<file path="src/rtl/ps2_pkg.sv">
// Shared PS/2 receiver definitions: FSM state encoding, scancode constants, defaults.
package ps2_pkg;

    typedef enum logic [1:0] {
        ST_IDLE   = 2'd0,
        ST_DATA   = 2'd1,
        ST_PARITY = 2'd2,
        ST_STOP   = 2'd3
    } ps2_state_t;

    localparam logic [7:0] PS2_SC_BREAK = 8'hF0;
    localparam logic [7:0] PS2_SC_EXT   = 8'hE0;

    localparam int PS2_DEF_FIFO_DEPTH = 8;
    localparam int PS2_DEF_TIMEOUT    = 50000;

endpackage

</file>
<file path="src/rtl/ps2_sc_fifo.sv">
// First-word-fall-through scancode FIFO; head visible the cycle after a push, 8'h00 when empty.
// A push while full is accepted only if a pop frees a slot in the same cycle; otherwise it is ignored.
module ps2_sc_fifo #(
    parameter int DEPTH = 8,
    parameter int W     = 8
) (
    input  logic         i_clk,
    input  logic         i_rst,
    input  logic         i_push,
    input  logic         i_pop,
    input  logic [W-1:0] i_din,
    output logic [W-1:0] o_dout,
    output logic         o_empty,
    output logic         o_full
);
    localparam int AW = $clog2(DEPTH);

    logic [W-1:0]  r_mem [DEPTH];
    logic [AW-1:0] r_wr_ptr;
    logic [AW-1:0] r_rd_ptr;
    logic [AW:0]   r_count;
    logic          w_push;
    logic          w_pop;

    assign o_empty = (r_count == '0);
    assign o_full  = (r_count == (AW+1)'(DEPTH));
    assign w_pop   = i_pop && !o_empty;
    assign w_push  = i_push && (!o_full || w_pop);
    assign o_dout  = o_empty ? '0 : r_mem[r_rd_ptr];

    always_ff @(posedge i_clk) begin
        if (i_rst) begin
            r_wr_ptr <= '0;
            r_rd_ptr <= '0;
            r_count  <= '0;
        end else begin
            if (w_push) r_wr_ptr <= r_wr_ptr + 1'b1;
            if (w_pop)  r_rd_ptr <= r_rd_ptr + 1'b1;
            if (w_push && !w_pop)
                r_count <= r_count + 1'b1;
            else if (!w_push && w_pop)
                r_count <= r_count - 1'b1;
        end
    end

    always_ff @(posedge i_clk) begin
        if (w_push) r_mem[r_wr_ptr] <= i_din;
    end

endmodule

</file>
<file path="src/rtl/ps2_kbd_rx.sv">
// PS/2 keyboard receiver: sync + frame FSM + watchdog feeding a FWFT scancode FIFO popped on ps2_rd rising edge.
// Byte visible the cycle after its stop-bit fall; full FIFO drops and sets sticky overflow. Macro: PS2_BREAK_FILTER_EN.
module ps2_kbd_rx
    import ps2_pkg::*;
#(
    parameter int FIFO_DEPTH     = PS2_DEF_FIFO_DEPTH,
    parameter int TIMEOUT_CYCLES = PS2_DEF_TIMEOUT
) (
    input  logic       i_clk,
    input  logic       i_rst,
    input  logic       i_ps2_clk,
    input  logic       i_ps2_data,
    input  logic       i_ps2_rd,
    output logic       o_ps2_ready,
    output logic [7:0] o_key_scan,
    output logic       o_overflow,
    output logic       o_frame_err
);
    localparam int WDW = $clog2(TIMEOUT_CYCLES + 1);

    ps2_state_t     r_state, w_next;
    logic           r_clk_s1, r_clk_s2, r_clk_s3;
    logic           r_dat_s1, r_dat_s2;
    logic           r_rd_prev;
    logic [2:0]     r_bit_cnt;
    logic [7:0]     r_shift;
    logic           r_parity;
    logic [WDW-1:0] r_wdog;
    logic           r_overflow;
    logic           w_fall, w_data, w_timeout;
    logic           w_frame_ok, w_frame_err;
    logic           w_push, w_pop, w_empty, w_full;

    assign w_fall    = r_clk_s3 & ~r_clk_s2;
    assign w_data    = r_dat_s2;
    assign w_pop     = i_ps2_rd & ~r_rd_prev;
    assign w_timeout = (r_state != ST_IDLE) && !w_fall && (r_wdog == WDW'(TIMEOUT_CYCLES - 1));

    always_ff @(posedge i_clk) begin
        if (i_rst) r_state <= ST_IDLE;
        else       r_state <= w_next;
    end

    always_comb begin
        w_next      = r_state;
        w_frame_ok  = 1'b0;
        w_frame_err = 1'b0;
        if (w_timeout) begin
            w_next      = ST_IDLE;
            w_frame_err = 1'b1;
        end else if (w_fall) begin
            case (r_state)
                ST_IDLE:   if (!w_data) w_next = ST_DATA;
                ST_DATA:   if (r_bit_cnt == 3'd7) w_next = ST_PARITY;
                ST_PARITY: w_next = ST_STOP;
                ST_STOP: begin
                    w_next = ST_IDLE;
                    if (w_data && (^{r_shift, r_parity})) w_frame_ok  = 1'b1;
                    else                                  w_frame_err = 1'b1;
                end
                default:   w_next = ST_IDLE;
            endcase
        end
    end

    always_ff @(posedge i_clk) begin
        if (i_rst) begin
            r_clk_s1   <= 1'b1;
            r_clk_s2   <= 1'b1;
            r_clk_s3   <= 1'b1;
            r_dat_s1   <= 1'b1;
            r_dat_s2   <= 1'b1;
            r_rd_prev  <= 1'b0;
            r_bit_cnt  <= '0;
            r_shift    <= '0;
            r_parity   <= 1'b0;
            r_wdog     <= '0;
            r_overflow <= 1'b0;
        end else begin
            r_clk_s1  <= i_ps2_clk;
            r_clk_s2  <= r_clk_s1;
            r_clk_s3  <= r_clk_s2;
            r_dat_s1  <= i_ps2_data;
            r_dat_s2  <= r_dat_s1;
            r_rd_prev <= i_ps2_rd;
            if (r_state == ST_IDLE || w_fall) r_wdog <= '0;
            else                              r_wdog <= r_wdog + 1'b1;
            if (w_fall && !w_timeout) begin
                case (r_state)
                    ST_IDLE:   r_bit_cnt <= '0;
                    ST_DATA: begin
                        r_shift   <= {w_data, r_shift[7:1]};
                        r_bit_cnt <= r_bit_cnt + 1'b1;
                    end
                    ST_PARITY: r_parity <= w_data;
                    default:   ;
                endcase
            end
            // full FIFO only accepts the byte when a pop frees a slot this cycle
            if (w_push && w_full && !w_pop) r_overflow <= 1'b1;
        end
    end

`ifdef PS2_BREAK_FILTER_EN
    logic r_brk_armed;

    // F0 and the byte after it are swallowed so only make codes reach the FIFO
    assign w_push = w_frame_ok && !r_brk_armed && (r_shift != PS2_SC_BREAK);

    always_ff @(posedge i_clk) begin
        if (i_rst)           r_brk_armed <= 1'b0;
        else if (w_frame_ok) r_brk_armed <= !r_brk_armed && (r_shift == PS2_SC_BREAK);
    end
`else
    assign w_push = w_frame_ok;
`endif

    ps2_sc_fifo #(
        .DEPTH (FIFO_DEPTH),
        .W     (8)
    ) u_fifo (
        .i_clk   (i_clk),
        .i_rst   (i_rst),
        .i_push  (w_push),
        .i_pop   (w_pop),
        .i_din   (r_shift),
        .o_dout  (o_key_scan),
        .o_empty (w_empty),
        .o_full  (w_full)
    );

    assign o_ps2_ready = !w_empty;
    assign o_overflow  = r_overflow;
    assign o_frame_err = w_frame_err;

endmodule

</file>
<file path="config.mk">
export PLATFORM = ihp-sg13g2
export DESIGN_NAME = ps2_kbd_rx
export DESIGN_NICKNAME = d
export VERILOG_FILES = /design/src/rtl/ps2_pkg.sv /design/src/rtl/ps2_sc_fifo.sv /design/src/rtl/ps2_kbd_rx.sv
export SDC_FILE = /design/constraint.sdc
export NUM_CORES = 1
export LEC_CHECK = 0
export BUFFER_PORTS_ARGS = -buffer_cell sg13g2_buf_2
export CAP_MARGIN = 30
export CELL_PAD_IN_SITES_DETAIL_PLACEMENT = 1
export CELL_PAD_IN_SITES_GLOBAL_PLACEMENT = 1
export CORE_AREA = 18 18 178 181
export CTS_BUF_LIST = sg13g2_buf_16
export DETAILED_ROUTE_END_ITERATION = 10
export DIE_AREA = 0 0 196 199
export PLACE_DENSITY = 0.72
export SLEW_MARGIN = 0
export SYNTH_ARGS = -nofsm -noshare
export SYNTH_HDL_FRONTEND = slang
export SYNTH_SLANG_ARGS = --single-unit
</file>
<file path="constraint.sdc">
create_clock -name i_clk -period 2.5 [get_ports i_clk]
set_clock_uncertainty 0.05 [all_clocks]
set_input_delay 0 -clock i_clk [delete_from_list [all_inputs] [get_ports i_clk]]
set_output_delay 0 -clock i_clk [all_outputs]
set_load 0.01 [all_outputs]
</file>
==> flow_summary.toml <==
[synthesis]
synth.avg_cell_area_sq_um = 21.50
synth_xor_area_share_pct = 3.759
synth_comb_area_leader = "multiplexers"
netlist_instances = 467
synth_mux_area_share_pct = 19.99
synth_compound_area_share_pct = 2.674
yosys_warnings = 1
synth.yosys.seq_area_share_pct = 55.63
synth.distinct_cells = 31
synthSimpleGateAreaFrac_pct = 13.01
synth_area_sq_um = 10040
synthFlopType = "dfrbpq_1"
ys_seq_elements = 114

[run_status]
violations = "max-fanout violations"
status = "complete, but fails checks"

[drt]
vias_per_cell = 5.424
ant_nets = 0
first_iter_violations = 140
routedWlPerCell_um = 25.99
dr.pass1.iters = 4
drt-total-wl_um = 16790
drc = 0
num_vias = 3504

[cells_and_area]
stdcell_count = 646
syn2layout_area_growth_pct = 30.69
num-fill-cells = 1519
final_area_sq_um = 13120
fin_nets = 639
layout-drive-gt1-share_pct = 10.22
n_antenna_cell = 0
mostFrequentLayoutCells = "114 x dfrbpq_1, 114 x tiehi, 77 x mux2_1"

[timing]
setup_slack_ns = 0.2648
slew_violations = 0
rsz0062_at_grt = "no"
fmax_ghz = 0.4474
hold_violations = 0
fin_crit_sh_pct = 89.41
tns_ns = 0
slew_headroom_pct = 59.89
worst_pin_slew_ns = 1.006
drv_fanout = 1
report.final.setup_viol = 0
period_minus_slack_ns = 2.235

[clock_network]
cts_buffers = 49
cts_root_buf = "buf_16"
path_clk_slew_ns = 0.02
clock_sinks = 114
clock_latency_ns = 0.28
cts_tree = "done"
clk_path_buf_depth = 3
htreeDepth = 5

[global_routing]
grt_pass1_wl_um = 27140
antenna_found_initial = 0
overflow = 0
grt_pass1_vias = 3942
grtUsageTotal_pct = 6.146
grt_max_degree = 17

[critical_path]
worstSetupPathType = "reg2reg"
cp-startpoint = "r_shift[5]$_SDFFE_PP0P_"
crit_arrival_ns = 2.33
required_ns = 2.60
reg2reg_from = "r_shift[5]$_SDFFE_PP0P_"
end_kind = "flip-flop"
crit_fanout = 8
cp-start-kind = "flip-flop"

[placed_design]
place_area_sq_um = 10760
post-place-ws_ns = 0.2928
dp_hpwl_um = 11670
port-buffer-count = 15
gp_congestion = 0.4615
dp.cells = 579

[die]
row_count = 42
io_pins = 16
die_x_um = 196
die_area_sq_um = 39000
core_sq_um = 25300
start_util_pct = 39.68
die_h_um = 199
taps = 0

[hold_path]
hold_class = "in2reg"
min_from = "i_ps2_clk"

[job]
max_cap_violations = 0

[pwr]
vdd_drop_max_uv = 5696
leakage_nw = 809.9
powerDensity_nw_per_um2 = 496.2
==> through the flow <==
step	hold WS (ns)	total power, mW	utilization, %
after floorplan	0.04013	2.722	-
after global placement	0.1145	2.775	42.51
after detailed placement	0.1159	2.781	42.51
after CTS	0.1706	6.549	51.86
after global routing	0.1975	6.681	51.86
final	0.1960	6.510	51.86
==> Yosys cell counts (8+ instances only) <==
master	n	area (sq um)
mux4_1	16	609.6
xnor2_1	17	246.8
mux2_1	77	1397
buf_1	28	203.2
dfrbpq_1	114	5585
or2_1	9	81.65
nand4_1	10	108.9
inv_1	8	43.55
nand2b_1	11	99.79
nor2_1	39	283.0
a21oi_1	24	217.7
buf_2	9	81.65
nand2_1	39	283.0
xor2_1	9	130.6
nand3_1	10	90.72
nor2b_1	12	108.9
==> sequential cells by signal (all words and copies together), names as in the netlist, named ones only <==
| name | cells |
|---|---|
| u_fifo.r_mem | 64 |
| r_wdog | 16 |
| r_shift | 8 |
| u_fifo.r_count | 4 |
| r_bit_cnt | 3 |
| u_fifo.r_rd_ptr | 3 |
| u_fifo.r_wr_ptr | 3 |
| r_state | 2 |
| o_overflow | 1 |
| r_clk_s1 | 1 |
| r_clk_s2 | 1 |
| r_clk_s3 | 1 |
| r_dat_s1 | 1 |
| r_dat_s2 | 1 |
| r_parity | 1 |
| r_rd_prev | 1 |
==> worst max-delay path, stage by stage (launching register included) <==
cell and delay (ns):
dfrbpq_1 0.24, xnor2_1 0.13, xnor2_1 0.12, xnor2_1 0.19
mux2_1 0.23, nand4_1 0.84, mux2_1 0.31
==> cell families (layout without fill, tap and decap cells) <==
family,Yosys count,count (layout)
xor+xnor,26,26
other cells,1,114
simple gates,152,152
flops,114,114
mux,93,93
buf+inv,52,118
compound gates,29,29
==> report_power, final <==
group          total (mW)  internal [mW]  switching (mW)
sequential           2.53           2.51          0.0200
clock                3.74           2.85           0.892
combinational       0.237          0.107           0.130
total                6.51           5.47            1.04
==> metal layers <==
layer | up-vias | wire (um) | GRT usage (%)
Metal5 | - | 0 | 0
Metal4 | 0 | 129 | 0
Metal3 | 21 | 6918 | 9.128
Metal2 | 1541 | 9740 | 16.35
Metal1 | 1942 | - | -
==> area by class of cell <==
cell class              instances  area (sq um)  area share, %
repair buffers                 47         406.4          3.098
flip-flops and latches        114          5585          42.57
clock buffers                  49          2223          16.94
clock inverters                14         76.20         0.5808
multi-input cells             300          3959          30.18
inverters                       8         43.55         0.3319
tie cells                     114         827.4          6.306
==> worst paths after layout <==
kind                                                      to  cells past startpoint  slack, ns
worst max-delay path            u_fifo.r_mem[1][5]$_DFFE_PP_                      6       0.26
worst min-delay path                     r_clk_s1$_SDFF_PP1_                      3       0.20
worst max register to register  u_fifo.r_mem[1][5]$_DFFE_PP_                      6       0.26
worst min register to register           r_dat_s2$_SDFF_PP1_                      1       0.23
==> repair_timing <==
item,in CTS,in global routing
hold buffers,4,0
hold endpoints to repair,9,0
resized for setup,0,0
setup buffers,0,0
(Power assumes the default switching activity.)
